File: config.mk
export PLATFORM = asap7
export DESIGN_NAME = request_queue_ctrl_flat
export DESIGN_NICKNAME = d
export VERILOG_FILES = /design/src/rtl/request_queue_ctrl_pkg.sv /design/src/rtl/request_queue_ctrl_if.sv /design/src/rtl/request_queue_ctrl_fifo_mem.sv /design/src/rtl/request_queue_ctrl.sv /design/src/flat_wrapper.sv
export SDC_FILE = /design/constraint.sdc
export NUM_CORES = 1
export LEC_CHECK = 0
export ABC_CLOCK_PERIOD_IN_PS = 613
export BUFFER_PORTS_ARGS = -buffer_cell BUFx4_ASAP7_75t_R
export CORE_AREA = 1.5 1.5 33.5 49.7
export CORNER = BC
export CTS_CLUSTER_SIZE = 16
export DETAILED_ROUTE_END_ITERATION = 10
export DIE_AREA = 0 0 35 51.2
export GPL_ROUTABILITY_DRIVEN = 1
export PLACE_DENSITY = 0.77
export SYNTH_ARGS = -nofsm -noshare
export SYNTH_HDL_FRONTEND = slang
export SYNTH_SLANG_ARGS = --single-unit
File: constraint.sdc
# times in ps, capacitances in fF
create_clock -name clk -period 613 [get_ports clk]
set_input_delay 30.65 -clock clk [delete_from_list [all_inputs] [get_ports clk]]
set_output_delay 30.65 -clock clk [all_outputs]
set_load 1 [all_outputs]
File: src/rtl/request_queue_ctrl_pkg.sv
// Shared types for the request queue between trace parser and scheduler.
// Holds opcode, parser bundle, queue entry layout and default sizes.
package request_queue_ctrl_pkg;

    localparam int DEF_QUEUE_DEPTH = 16;
    localparam int ADDRESS_WIDTH   = 33;
    localparam int TIME_WIDTH      = 32;

    typedef enum logic [1:0] {
        READ   = 2'd0,
        WRITE  = 2'd1,
        IFETCH = 2'd2,
        NOP    = 2'd3
    } parsed_op_t;

    typedef struct packed {
        parsed_op_t               opcode;
        logic [ADDRESS_WIDTH-1:0] address;
        logic [TIME_WIDTH-1:0]    time_cpu;
    } parser_out_struct_t;

    typedef struct packed {
        parsed_op_t               opcode;
        logic [ADDRESS_WIDTH-1:0] address;
        logic [TIME_WIDTH-1:0]    arr_time;
    } queue_entry_t;

    function automatic bit is_pow2(int n);
        return (n >= 2) && ((n & (n - 1)) == 0);
    endfunction

endpackage

File: src/rtl/request_queue_ctrl_if.sv
// Parser-side admission and scheduler-side dequeue signals of the queue.
// slave is the queue controller, master is whoever drives it.
interface request_queue_ctrl_if
    import request_queue_ctrl_pkg::*;
#(
    parameter int QUEUE_DEPTH = DEF_QUEUE_DEPTH
);
    localparam int CW = $clog2(QUEUE_DEPTH) + 1;

    logic                     in_valid;
    parsed_op_t               in_opcode;
    logic [ADDRESS_WIDTH-1:0] in_address;
    logic [TIME_WIDTH-1:0]    in_time;
    logic                     queue_full;
    logic                     pending_request;
    logic                     deq_valid;
    logic                     deq_ready;
    queue_entry_t             deq_entry;
    logic [TIME_WIDTH-1:0]    sim_time;
    logic [CW-1:0]            occupancy;

    modport slave (
        input  in_valid, in_opcode, in_address, in_time,
        input  deq_ready,
        output queue_full, pending_request,
        output deq_valid, deq_entry,
        output sim_time, occupancy
    );

    modport master (
        output in_valid, in_opcode, in_address, in_time,
        output deq_ready,
        input  queue_full, pending_request,
        input  deq_valid, deq_entry,
        input  sim_time, occupancy
    );

endinterface

File: src/rtl/request_queue_ctrl_fifo_mem.sv
// Entry storage for the request queue.
// Synchronous write, asynchronous read of the head slot.
module req_fifo_mem
    import request_queue_ctrl_pkg::*;
#(
    parameter int DEPTH = DEF_QUEUE_DEPTH,
    parameter int AW    = $clog2(DEPTH)
) (
    input  logic         clk,
    input  logic         we,
    input  logic [AW-1:0] waddr,
    input  queue_entry_t wdata,
    input  logic [AW-1:0] raddr,
    output queue_entry_t rdata
);

    queue_entry_t mem_q [DEPTH];

    always_ff @(posedge clk) begin
        if (we) begin
            mem_q[waddr] <= wdata;
        end
    end

    assign rdata = mem_q[raddr];

endmodule

File: src/rtl/request_queue_ctrl.sv
// Admission control, time base and in-order queue between parser
// and DRAM scheduler; storage lives in req_fifo_mem.
module request_queue_ctrl
    import request_queue_ctrl_pkg::*;
#(
    parameter int QUEUE_DEPTH = DEF_QUEUE_DEPTH
) (
    input logic                  clk,
    input logic                  rst_n,
    request_queue_ctrl_if.slave  bus
);

    localparam int PW = $clog2(QUEUE_DEPTH);
    localparam int CW = PW + 1;

    if (!is_pow2(QUEUE_DEPTH)) begin : g_depth_chk
        $error("QUEUE_DEPTH must be a power of 2 and >= 2");
    end

    logic [PW-1:0]         head_q, head_d;
    logic [PW-1:0]         tail_q, tail_d;
    logic [CW-1:0]         count_q, count_d;
    logic [TIME_WIDTH-1:0] sim_time_q, sim_time_d;

    logic         in_real;
    logic         full;
    logic         empty;
    logic         accept;
    logic         pop;
    queue_entry_t wr_entry;
    queue_entry_t head_entry;

    always_comb begin
        in_real = bus.in_valid && (bus.in_opcode != NOP);
        full    = (count_q == CW'(QUEUE_DEPTH));
        empty   = (count_q == '0);
        accept  = in_real && !full
                  && (bus.in_time <= sim_time_q);
        pop     = !empty && bus.deq_ready;

        head_d  = head_q;
        tail_d  = tail_q;
        if (accept) begin
            tail_d = tail_q + PW'(1);
        end
        if (pop) begin
            head_d = head_q + PW'(1);
        end
        count_d = count_q + CW'(accept) - CW'(pop);

        // Skip idle time only while nothing is waiting to be served
        if (empty && in_real && (bus.in_time > sim_time_q)) begin
            sim_time_d = bus.in_time;
        end else if (sim_time_q != '1) begin
            sim_time_d = sim_time_q + TIME_WIDTH'(1);
        end else begin
            sim_time_d = sim_time_q;
        end
    end

    always_ff @(posedge clk) begin
        if (!rst_n) begin
            head_q     <= '0;
            tail_q     <= '0;
            count_q    <= '0;
            sim_time_q <= '0;
        end else begin
            head_q     <= head_d;
            tail_q     <= tail_d;
            count_q    <= count_d;
            sim_time_q <= sim_time_d;
        end
    end

    always_comb begin
        wr_entry          = '0;
        wr_entry.opcode   = bus.in_opcode;
        wr_entry.address  = bus.in_address;
        wr_entry.arr_time = bus.in_time;
    end

    req_fifo_mem #(
        .DEPTH (QUEUE_DEPTH)
    ) u_mem (
        .clk   (clk),
        .we    (accept),
        .waddr (tail_q),
        .wdata (wr_entry),
        .raddr (head_q),
        .rdata (head_entry)
    );

    // Stale payload is masked so an empty queue always shows zero
    assign bus.deq_entry       = empty ? '0 : head_entry;
    assign bus.deq_valid       = !empty;
    assign bus.queue_full      = full;
    assign bus.pending_request = in_real && !accept;
    assign bus.sim_time        = sim_time_q;
    assign bus.occupancy       = count_q;

endmodule

File: src/flat_wrapper.sv
// flat-port wrapper written by rule: the top's interface ports become plain ports
module request_queue_ctrl_flat import request_queue_ctrl_pkg::*;
#(
    parameter int QUEUE_DEPTH = DEF_QUEUE_DEPTH
)
  (clk, rst_n, bus_in_valid, bus_in_opcode, bus_in_address, bus_in_time, bus_deq_ready, bus_queue_full, bus_pending_request, bus_deq_valid, bus_deq_entry, bus_sim_time, bus_occupancy);
  request_queue_ctrl_if #(.QUEUE_DEPTH(QUEUE_DEPTH)) bus_i ();
  input logic clk;
  input logic rst_n;
  input wire logic [$bits(bus_i.in_valid)-1:0] bus_in_valid;
  input wire logic [$bits(bus_i.in_opcode)-1:0] bus_in_opcode;
  input wire logic [$bits(bus_i.in_address)-1:0] bus_in_address;
  input wire logic [$bits(bus_i.in_time)-1:0] bus_in_time;
  input wire logic [$bits(bus_i.deq_ready)-1:0] bus_deq_ready;
  output wire logic [$bits(bus_i.queue_full)-1:0] bus_queue_full;
  output wire logic [$bits(bus_i.pending_request)-1:0] bus_pending_request;
  output wire logic [$bits(bus_i.deq_valid)-1:0] bus_deq_valid;
  output wire logic [$bits(bus_i.deq_entry)-1:0] bus_deq_entry;
  output wire logic [$bits(bus_i.sim_time)-1:0] bus_sim_time;
  output wire logic [$bits(bus_i.occupancy)-1:0] bus_occupancy;
  assign bus_i.in_valid = bus_in_valid;
  assign bus_i.in_opcode = bus_in_opcode;
  assign bus_i.in_address = bus_in_address;
  assign bus_i.in_time = bus_in_time;
  assign bus_i.deq_ready = bus_deq_ready;
  assign bus_queue_full = bus_i.queue_full;
  assign bus_pending_request = bus_i.pending_request;
  assign bus_deq_valid = bus_i.deq_valid;
  assign bus_deq_entry = bus_i.deq_entry;
  assign bus_sim_time = bus_i.sim_time;
  assign bus_occupancy = bus_i.occupancy;
  request_queue_ctrl #(.QUEUE_DEPTH(QUEUE_DEPTH)) u_core (.clk(clk), .rst_n(rst_n), .bus(bus_i));
endmodule
# After elaboration in Yosys (flattened, before gate mapping)
# Memories as Yosys holds them, arrays and structs flattened. A register that Yosys moved wholly into a read port is not among the register bits.
# Index checks and enable logic that the tools add are counted.
[op_classes]
n_eq_ne = 3
n_addsub = 5
order_cmp = 2
reduce_logical = 12
mux = 7
[ops]
columns = ["cell", "count"]
rows = [
  ["$mux 67", 1],
  ["$mux 32", 2],
  ["$add 32x1->32 const B", 1],
  ["$gt 32x32->1", 1],
  ["$le 32x32->1", 1],
  ["$ne 32x32->1 const B", 1],
  ["$add 4x1->4 const B", 2],
  ["$mux 4", 2],
  ["$logic_and 1x1->1", 7],
  ["$add 5x1->5", 1],
  ["$eq 5x5->1 const B", 1],
  ["$logic_not 5->1", 1],
  ["$sub 5x1->5", 1],
  ["$logic_not 1->1", 3],
  ["$mux 1", 2],
  ["$ne 2x2->1 const B", 1],
  ["$reduce_bool 2->1", 1],
]
[totals]
n_memories = 1
regBits = 45
ram_bits = 1072
elab_cells = 34
output_inout_bits = 107
[mem_list]
columns = ["memory", "depth", "width", "read_ports", "rd_ports_with_merged_regs", "wr", "line_no", "source"]
rows = [
  ["u_core.u_mem.mem_q", 16, 67, 1, 1, 1, "request_queue_ctrl_fifo_mem.sv:17", "queue_entry_t mem_q [DEPTH];"],
]

# Longest topological paths before layout
# Gate-level depths: netlist of the first run.
[logic_depth]
ltp_word = 6
depth_mapped = 15
ltp_nobuf = 12

# By module
# From an unflattened synthesis of the first run, not the netlist that was laid out.
[unflattened]
hier_cells = 6148
hier_area_um2 = 762.986
[by_module_without_submodules]
columns = ["module", "area_each_um2", "cells_each", "seq_area_each_um2", "instances"]
rows = [
  ["req_fifo_mem", 706.270, 5650, 312.595, 1],
  ["request_queue_ctrl", 56.716, 498, 13.122, 1],
]

# Least setup slack after synthesis of the first run
# No wires, ideal clock.
[synth_path]
kind = "register to register"
start = "register u_core.sim_time_q[6] (netlist: u_core.bus.sim_time[6])"
end = "register u_core.count_q[4] (netlist: u_core.bus.occupancy[4])"
setup_slack_ps = 222.4
setup_time_ps = 15.0
path_stages_with_launch = 15
required_time_ps = 598.0
arrival_time_ps = 375.5
path_cell_list = "DFFHQNx1 XOR2x2 OA211x2 OA211x2 AO31x2 AO221x1 OAI21x1 BUFx3 BUFx2 AND3x1 FAx1 OR4x1 OA21x2 XNOR2x2 AND2x2"
[synth_between]
elab_chain_len = 4
[synth_rtl]
columns = ["element", "line_no", "source"]
rows = [
  ["start: declaration", "request_queue_ctrl.sv:23", "logic [TIME_WIDTH-1:0] sim_time_q, sim_time_d;"],
  ["start signal: assignment", "request_queue_ctrl.sv:71", "sim_time_q <= sim_time_d;"],
  ["$le 32x32->1", "request_queue_ctrl.sv:38", "&& (bus.in_time <= sim_time_q);"],
  ["$logic_and 1x1->1", "request_queue_ctrl.sv:38", ""],
  ["$add 5x1->5", "request_queue_ctrl.sv:49", "count_d = count_q + CW'(accept) - CW'(pop);"],
  ["$sub 5x1->5", "request_queue_ctrl.sv:49", ""],
  ["end signal: assignment", "request_queue_ctrl.sv:70", "count_q <= count_d;"],
  ["end: declaration", "request_queue_ctrl.sv:22", "logic [CW-1:0] count_q, count_d;"],
]
# Every way passes these cells.
# A chain may end at the register's enable or synchronous reset.

# Worst setup path after layout of the first run
[layout_path]
start = "register u_core.sim_time_q[23] (netlist: u_core.bus.sim_time[23])"
end = "memory u_core.u_mem.mem_q[12][0] (netlist bit)"
[layout_between]
elab_chain_len = 4
[layout_rtl]
columns = ["element", "line_no", "source"]
rows = [
  ["$le 32x32->1", "request_queue_ctrl.sv:38", ""],
  ["$logic_and 1x1->1", "request_queue_ctrl.sv:38", ""],
  ["$mux 1", "request_queue_ctrl_fifo_mem.sv:20", "if (we) begin"],
  ["$mux 1 (not written as such)", "request_queue_ctrl_fifo_mem.sv:21", "mem_q[waddr] <= wdata;"],
  ["end: declaration", "request_queue_ctrl_fifo_mem.sv:17", ""],
]
# Every way passes these cells.

==> results of run 1 <==
worst paths after layout:
path                             from                        end  slack, ps
max           u_core.bus.sim_time[23]  u_core.u_mem.mem_q[12][0]         54
min                bus_in_address[28]  u_core.u_mem.mem_q[5][60]         10
max reg2reg   u_core.bus.sim_time[23]  u_core.u_mem.mem_q[12][0]         54
min reg2reg  u_core.u_mem.mem_q[3][2]   u_core.u_mem.mem_q[3][2]         36
critical path, stage by stage (launching register included):
cell,delay [ps]
DFFHQNx1,57
XOR2x2,33
AND4x1,25
AND3x1,21
AND4x1,26
AO221x1,23
OAI21x1,29
BUFx6f,35
BUFx6f,41
AO21x1,62
OA21x2,14
through the flow:
step                      std cells   util  power, W  instance area (um^2)
after detailed placement       6961  0.521   0.00629                   800
after floorplan                6938      -   0.00571                   809
final                          7250  0.554   0.00911                   851
after CTS                      7250  0.554   0.00907                   851
after global routing           7250  0.554   0.00930                   851
after global placement         6960  0.521   0.00627                   800
area by class of cell:
class                      instances  area share
sequential                      1121       0.384
clock buffer                      94      0.0428
inverter                        1086      0.0559
clock inverter                     3     0.00106
multi-input combinational       4030       0.450
timing repair buffer             470      0.0510
tap                              446      0.0153
cells in the final DEF (no fill, tap or decap), types with 12 or more instances in the layout:
master and count:
DFFHQNx1 1117, INVx1 1082, AO21x1 1057, AND3x1 964
OA211x2 566, NAND2x1 562, OA21x2 351, OR3x1 299
BUFx2 202, BUFx4 177, BUFx24 75, BUFx3 60
AOI21x1 47, BUFx6f 40, AND2x2 24, XOR2x2 23
OAI21x1 15, XNOR2x2 14, NAND2x2 12, AND4x2 12
report_power, final:
group	total [W]	switching, W	leakage, nW	internal (W)
Sequential	0.00322	0.000164	183	0.00306
Combinational	0.00306	0.00153	392	0.00153
Clock	0.00283	0.00104	38.1	0.00179
cells by family after synthesis:
kind of cell / after synthesis
AO/OA/AOI/OAI: 2061
XOR/XNOR: 37
adder cells (fa/ha/maj): 5
buffers and inverters: 1787
flip-flops: 1121
AND/OR/NAND/NOR: 1927
cells in the mapped netlist, types with 15 or more instances:
master / instances
DFFHQNx1: 1121
OR3x1: 303
BUFx2: 615
INVx1: 1086
AND4x1: 22
NAND2x1: 568
AO21x1: 1057
AND3x1: 964
OAI21x1: 15
OA211x2: 566
XOR2x2: 23
AOI21x1: 47
OA21x2: 351
AND2x2: 24
BUFx3: 78
metal layers:
layer,part of all wire,track usage
M3,0.52,0.303
M2,0.33,0.316
M5,0.019,0.0195
M7,0,0
M4,0.14,0.0257
M6,0.00037,0
flip-flops by register name, summed over array words and instances, names as in the netlist, named ones only:
register	cells
u_core.u_mem.mem_q	1072
u_core.bus.sim_time	32
u_core.bus.occupancy	5
u_core.head_q	4
u_core.tail_q	4
what timing repair did:
action,CTS,global route
gates resized for setup,0,0
hold endpoints to repair,1079,0
hold buffers,192,0
==> impl_metrics.json, run 1 <==
{
  "outcome": "finished with violations",
  "violations": "max-slew violations",
  "cp-end-kind": "flip-flop",
  "multi_input_area_um2": 383,
  "numCtsBuffers": 80,
  "ys_seq_elements": 1121,
  "yosys_warnings": 1,
  "wl_mm": 21.5,
  "antenna_left": 0,
  "place_ws_ps": 157,
  "dr_wl_m3_mm": 11.1,
  "synthAdderAreaFrac": 0.000901,
  "grt_pass1_wl_mm": 31.4,
  "drt-initial-drc-count": 2022,
  "regArea_um2": 327,
  "cp_data_required_time_ps": 684,
  "peakVddDrop_mv": 5.40,
  "h-tree-depth": 3,
  "p_per_area_nw_per_um2": 10700,
  "syn_inst": 6938,
  "worstPathArrival_ps": 630,
  "insertion_delay_ps": 80,
  "power.leakage_nw": 613,
  "wl_m4_mm": 2.97,
  "yosysTopAreaCellShare": 0.404,
  "critPathMaxFanout": 145,
  "setup_ws_ps": 54.4,
  "grt_max_degree": 146,
  "rows": 178,
  "min_period_ps": 559,
  "hpwlAfterDp_mm": 11.5,
  "relSlewSlack": -0.454,
  "grtUsageTotal": 0.138,
  "synth_compound_area_frac": 0.254,
  "synth.distinct_cells": 33,
  "drive_gt1_frac": 0.235,
  "syn2layout_area_growth_pct": 5.26,
  "skew_ps": 11.0,
  "setup_violations": 0,
  "start_util": 0.527,
  "grt_overflow": 0,
  "synth_xor_area_frac": 0.00734,
  "cts_buffer_depth": 3,
  "via_count": 62000,
  "die_w_um": 35,
  "place_congestion": 0.559,
  "dieArea_um2": 1790,
  "hp-class": "input port to flip-flop",
  "fin_setup_tns_ps": 0,
  "syn_nets": 7010,
  "critical_path_class": "flip-flop to flip-flop",
  "portBuffers": 177,
  "synth_comb_area_leader": "compound AO/OA/AOI/OAI gates",
  "tightest_slew_ps": 465,
  "synth-simple-area-share": 0.210,
  "cts_setup_buffers": 0,
  "dr.pass1.iters": 6,
  "vias_per_cell": 8.56,
  "rr_worst_depth": 10,
  "yosys.area.top_type": "DFFHQNx1",
  "netlist_area_um2": 809,
  "fill_cells": 7768,
  "fin_crit_sh": 0.911,
  "first_global_vias": 54500,
  "hold_violations": 0,
  "wl_per_cell_um": 2.96,
  "fp.dieH_um": 51.2,
  "hold_path_depth": 5,
  "cap_violations": 0,
  "synth_seq_area_share": 0.404,
  "synthTopCellsByArea": "DFFHQNx1 (40%), AO21x1 (11%), AND3x1 (10%)",
  "timing.fmax_ghz": 1.79,
  "cts_tree": "done",
  "path_clk_slew_ps": 12,
  "final_nets": 6861,
  "async_reset_ff_frac": 0,
  "timing.hold.ws_ps": 10.2,
  "synth_area_per_cell_um2": 0.117,
  "cts_root_buffer": "BUFx16f",
  "start_kind": "flip-flop",
  "drc": 0,
  "ys.flop_type": "DFFHQNx1",
  "wl_m2_mm": 6.99,
  "grt_setup_unrepaired": "false",
  "ios": 178,
  "slew_violations": 204,
  "n_antenna_cell": 0,
  "numClockSinks": 1121,
  "core_area_um2": 1540
}
(Power assumes the default switching activity.)
==> inputs of run 2 (changes only) <==
- CORE_AREA: 1.5 1.5 33.5 49.7 -> 1.5 1.5 32.6 48.3
- DIE_AREA: 0 0 35 51.2 -> 0 0 34.1 49.8
- SLEW_MARGIN: unset -> 20
- SYNTH_HIERARCHICAL: unset -> 1
- SYNTH_MINIMUM_KEEP_SIZE: unset -> 0
- TNS_END_PERCENT: unset -> 5
==> run 2 against run 1 <==
The run now ends clean. Design area shrank 4.8%. Sequential share of layout area grew 1.8 points. Clock-buffer cell count shrank 9. Synthesized cell count shrank 11%. Global-route usage shrank 2.6 points. Fmax grew 13%. Via count shrank 17%. Routed wire length shrank 24%. Sequential power grew 2%. Die area shrank 5.2%. Register-to-register slack gained 66 ps. Largest cell class unchanged.
==> impl_metrics.json, run 2 <==
{
  "rr_worst_depth": 13,
  "cp-end-kind": "flip-flop",
  "dieArea_um2": 1700,
  "numCtsBuffers": 79,
  "antenna_left": 0,
  "final_nets": 6195,
  "rows": 172,
  "timing.hold.ws_ps": 12.5,
  "regArea_um2": 326,
  "wl_mm": 16.3,
  "fin_setup_tns_ps": 0,
  "grt_overflow": 0,
  "cts_tree": "done",
  "place_inst": 6305,
  "synthTopCellsByArea": "DFFHQNx1 (43%), AO21x1 (13%), NOR2x1 (12%)",
  "ff2ff_setup_slack_ps": 120,
  "synth.distinct_cells": 40,
  "critPathTopFamily": "simple AND/OR/NAND/NOR gates",
  "critical_path_class": "flip-flop to flip-flop",
  "p_per_area_nw_per_um2": 11100,
  "relSlewSlack": 0.0527,
  "syn_nets": 6220,
  "vias_per_cell": 7.86,
  "regToRegEndpoint": "u_core/u_mem/mem_q[1][24]",
  "fin_crit_sh": 0.804,
  "wl_per_cell_um": 2.48,
  "power.total_w": 0.00901,
  "hold_violations": 0,
  "min_period_ps": 493,
  "n_antenna_cell": 0,
  "largest_reg_flops": 1072,
  "place_ws_ps": 136,
  "netlist_area_um2": 763,
  "via_count": 51600,
  "drt-initial-drc-count": 1257,
  "h-tree-depth": 3,
  "ys_top_cells_by_count": "DFFHQNx1 (1117), AO21x1 (1100), NOR2x1 (1082)",
  "yosys_warnings": 34,
  "final_cells": 6560,
  "die_w_um": 34.1,
  "yosysTopAreaCellShare": 0.427,
  "path_buf_inv": 2,
  "ios": 178,
  "place_congestion": 0.554,
  "whs_endpoint": "u_core/bus.sim_time[21]",
  "yosys.area.top_type": "DFFHQNx1",
  "worstPathArrival_ps": 559,
  "layout_common_cells": "DFFHQNx1 (1117), AO21x1 (1100), NOR2x1 (1082)",
  "setup_ws_ps": 120,
  "worstHoldStart": "rst_n",
  "synth_seq_area_share": 0.427,
  "cp_slowest_stage_delay_ps": 50,
  "setup_violations": 0,
  "async_reset_ff_frac": 0,
  "wl_m2_mm": 6.07,
  "start_util": 0.529,
  "core_area_um2": 1440,
  "ys_seq_elements": 1117,
  "grtUsageTotal": 0.112,
  "path_clk_slew_ps": 12,
  "numClockSinks": 1117,
  "outcome": "complete, no violations",
  "skew_ps": 9.73,
  "portBuffers": 177,
  "grt_setup_unrepaired": "false",
  "cp_common_cell": "AND3x1",
  "power.leakage_nw": 557,
  "dr_wl_m3_mm": 8.27,
  "drive_gt1_frac": 0.227,
  "hold_path_depth": 3,
  "regMostFlops": "u_core/u_mem/mem_q",
  "wl_m4_mm": 1.62,
  "grt_pass1_wl_mm": 24.8,
  "slew_violations": 0,
  "final_common_cell": "DFFHQNx1",
  "ys.flop_type": "DFFHQNx1",
  "drc": 0,
  "synth_area_per_cell_um2": 0.124,
  "cts_root_buffer": "BUFx16f",
  "yosysMostFrequentCell": "DFFHQNx1",
  "dr.pass1.iters": 4,
  "rr_startpoint": "u_core/bus.sim_time[30]",
  "insertion_delay_ps": 76,
  "hpwlAfterDp_mm": 9.68,
  "fill_cells": 7062,
  "hp-class": "input port to flip-flop",
  "syn2layout_area_growth_pct": 6.30,
  "cts_buffer_depth": 3,
  "multi_input_area_um2": 368,
  "cap_violations": 0,
  "grt_max_degree": 109,
  "timing.fmax_ghz": 2.03,
  "syn_inst": 6148,
  "cp_data_required_time_ps": 679,
  "start_kind": "flip-flop",
  "peakVddDrop_mv": 4.07,
  "first_global_vias": 46500,
  "tightest_slew_ps": 303,
  "cts_setup_buffers": 0,
  "crit_slowest_cell": "BUFx3",
  "critPathMaxFanout": 44,
  "crit_chain": "XOR2x2, AND4x1, AND3x1, AND3x1, AND3x1, AOI21x1, OR2x2, INVx2, AND3x1, AND2x4, BUFx3, NOR2x1, AO21x1",
  "fp.dieH_um": 49.8
}
==> run 2: changes by cell type after synthesis, sizes merged, moves of 63 or more <==
| cell | before | now |
|---|---|---|
| AND2 | 24 | 101 |
| AND3 | 964 | 114 |
| NOR2 | 8 | 1082 |
| OR4 | 7 | 71 |
| BUF | 701 | 553 |
| INV | 1086 | 594 |
| OR3 | 303 | 98 |
| OA21 | 351 | 4 |
| OA33 | 0 | 63 |
==> run 2: worst max-delay path by stage <==
stage	from	endpoint	slack, ps	cells past startpoint
6_report	u_core/bus.sim_time[30]	u_core/u_mem/mem_q[1][24]	120	13
5_1_grt	u_core/bus.sim_time[30]	u_core/u_mem/mem_q[1][23]	113	13
4_1_cts	u_core/head_q[1]	bus_deq_entry[12]	122	9
3_5_place_dp	bus_in_time[30]	u_core/u_mem/mem_q[1][23]	136	14
3_3_place_gp	bus_in_time[31]	u_core/u_mem/mem_q[0][31]	146	14
2_1_floorplan	u_core/bus.sim_time[21]	u_core/bus.occupancy[4]	218	16
==> run 2: report_power, final <==
part / switching, W / internal (W) / total, W
clock: 0.000997 / 0.00177 / 0.00277
combinational: 0.00135 / 0.00161 / 0.00295
sequential: 0.000175 / 0.00311 / 0.00328
==> run 2: cell type report <==
class                      instances  area share
inverter                         594      0.0322
sequential                      1117       0.402
timing repair buffer             447      0.0515
clock inverter                     2    0.000647
clock buffer                      85      0.0443
tap                              431      0.0155
multi-input combinational       3884       0.454
==> run 2: worst min-delay path, cell delays in order <==
cell and delay [ps]:
BUFx2 11, BUFx4 25, AO21x2 24
==> run 2: metrics by stage <==
stage	utilization	instance area (um^2)
floorplan	-	763
global placement	0.529	762
detailed placement	0.529	762
CTS	0.562	811
global route	0.562	811
finish	0.562	811
==> run 2: what timing repair did <==
action | 4_1_cts | 5_1_grt
hold endpoints to repair | 1107 | 0
endpoints found under the setup margin | 0 | 0
hold buffers | 168 | 0
resized for setup | 0 | 0
==> run 2: cells by family (layout without fill, tap and decap cells) <==
family | after synthesis | after routing | share of synthesized area
AOI/OAI and AO/OA | 1761 | 1761 | 0.230
xor gates and xnor gates | 39 | 39 | 0.00820
adders and majority gates | 6 | 6 | 0.00113
buffers and inverters | 1147 | 1128 | 0.0919
DFF | 1117 | 1117 | 0.427
and+or+nand+nor | 2078 | 2078 | 0.242
==> run 2: per-layer routing <==
layer	part of all wire	global-route usage	vias up
M1	-	-	20200
M2	0.37	0.260	28200
M3	0.51	0.240	2872
M4	0.10	0.0224	266
M5	0.018	0.0172	2
M6	0	0	2
M7	0	0	-
==> inputs of run 3 (changes only) <==
- ABC_CLOCK_PERIOD_IN_PS: 613 -> 450
- PLACE_DENSITY: 0.77 -> 0.79
- clock period: 613 -> 450 ps (I/O delays scaled with it)
==> run 3 against run 2 <==
Clock skew rose by 1.2 ps. Combinational power increased by 37%. Power rose by 36%. Clock-buffer cell count down 1. Clock power increased by 35%. Worst hold slack lost 1.6 ps. Sequential power increased by 36%. Register-to-register slack worse by 110 ps. Global-route usage increased by 0.073 points. Flip-flop and latch count unchanged. First-iteration DRC count grew 20%. Routed wire length increased by 0.79%. The flow now finishes with violations (negative setup slack).
==> impl_metrics.json, run 3 (synthesis results as in run 2) <==
{
  "p_per_area_nw_per_um2": 15000,
  "grt_max_degree": 135,
  "cp_data_required_time_ps": 428,
  "clkPwrFrac": 0.305,
  "timing.fmax_ghz": 2.18,
  "path_clk_slew_ps": 12,
  "fin_setup_tns_ps": -21.0,
  "start_kind": "flip-flop",
  "via_count": 51500,
  "grtUsageTotal": 0.112,
  "h-tree-depth": 3,
  "cp-end-kind": "output port",
  "place_congestion": 0.565,
  "p_comb_frac": 0.330,
  "syn2layout_area_growth_pct": 7.37,
  "fp.dieH_um": 49.8,
  "placed_cell_area_um2": 771,
  "setup_violations": 3,
  "min_period_ps": 458,
  "violations": "negative setup slack",
  "largest_reg_flops": 1072,
  "seq_power_share": 0.364,
  "swShare": 0.281,
  "wl_m2_mm": 6.19,
  "critical_path_class": "flip-flop to output port",
  "dieArea_um2": 1700,
  "cap_violations": 0,
  "power.total_w": 0.0123,
  "antenna_left": 0,
  "drive_gt1_frac": 0.234,
  "grt_setup_unrepaired": "true",
  "wl_per_cell_um": 2.48,
  "cts_tree": "done",
  "first_global_vias": 47200,
  "final_cells": 6616,
  "setup_ws_ps": -8.49,
  "tightest_slew_ps": 224,
  "relSlewSlack": 0.300,
  "hpwlAfterDp_mm": 10.2,
  "hold_violations": 0,
  "final_area_um2": 819,
  "vias_per_cell": 7.79,
  "hp-class": "input port to flip-flop",
  "layout_common_cells": "DFFHQNx1 (1117), AO21x1 (1100), NOR2x1 (1082)",
  "start_util": 0.529,
  "wl_m4_mm": 1.53,
  "skew_ps": 10.9,
  "cts_buffer_depth": 3,
  "grt_pass1_wl_mm": 25.1,
  "regMostFlops": "u_core/u_mem/mem_q",
  "portBuffers": 177,
  "cts_root_buffer": "BUFx16f",
  "worstPathArrival_ps": 436,
  "dr_wl_m3_mm": 8.39,
  "wl_mm": 16.4,
  "die_w_um": 34.1,
  "final_common_cell": "DFFHQNx1",
  "core_area_um2": 1440,
  "insertion_delay_ps": 76,
  "rows": 172,
  "numClockSinks": 1117,
  "place_ws_ps": 36.7,
  "p_sw_w": 0.00345,
  "grt_overflow": 0,
  "slew_violations": 0,
  "fin_crit_sh": 1.02,
  "outcome": "finished with violations",
  "critPathMaxFanout": 104,
  "n_antenna_cell": 0,
  "ios": 178,
  "numCtsBuffers": 79,
  "power.leakage_nw": 569,
  "final_nets": 6252,
  "drt-initial-drc-count": 1509,
  "intPower_w": 0.00882,
  "drc": 0,
  "place_inst": 6363,
  "dr.pass1.iters": 4,
  "peakVddDrop_mv": 6.38
}
run 3: worst paths after layout:
kind	from	end	slack, ps	cells past startpoint
setup reg to reg	u_core/bus.sim_time[21]	u_core/u_mem/mem_q[5][59]	11	14
hold / removal	bus_in_address[17]	u_core/u_mem/mem_q[6][49]	11	4
setup / recovery	u_core/head_q[0]	bus_deq_entry[53]	-8	7
hold reg to reg	u_core/tail_q[2]	u_core/tail_q[2]	40	1
run 3: metal layers:
layer	GRT usage	part of all wire
M7	0	0
M6	0	0
M5	0.0174	0.016
M4	0.0166	0.094
M3	0.244	0.51
M2	0.265	0.38
run 3: metrics by stage:
stage / hold slack [ps] / utilization
after floorplan: 26.1 / -
after global routing: 5.85 / 0.568
after detailed placement: 39.2 / 0.534
after CTS: 0.149 / 0.568
final: 10.9 / 0.568
after global placement: 39.6 / 0.534
run 3: worst max-delay path: stages, from the launching register on:
cell and delay [ps]:
DFFHQNx1 48, INVx3 29, BUFx6f 52, OA211x2 55
OA33x2 31, AND3x2 15, AND2x2 14, BUFx4 19
run 3: cell type report:
type | count | area (um^2)
fill | 7023 | 623
multi-input combinational | 3884 | 368
sequential | 1117 | 326
timing repair buffer | 504 | 50.3
clock buffer | 84 | 35.5
inverter | 594 | 26.2
tap | 431 | 12.6
clock inverter | 2 | 0.583
run 3: what timing repair did:
item                                    4_1_cts  5_1_grt
endpoints found under the hold margin      1117        0
endpoints found under the setup margin        0       14
setup buffers                                 0        0
hold buffers                                166        0
gates resized for setup                       0        2
run 3: power groups by stage:
stage / combinational, W / sequential (W) / clock, W
detailed placement: 0.00400 / 0.00460 / 0
CTS: 0.00405 / 0.00447 / 0.00376
finish: 0.00405 / 0.00447 / 0.00375
global placement: 0.00398 / 0.00459 / 0
floorplan: 0.00326 / 0.00456 / 0
global route: 0.00423 / 0.00448 / 0.00387
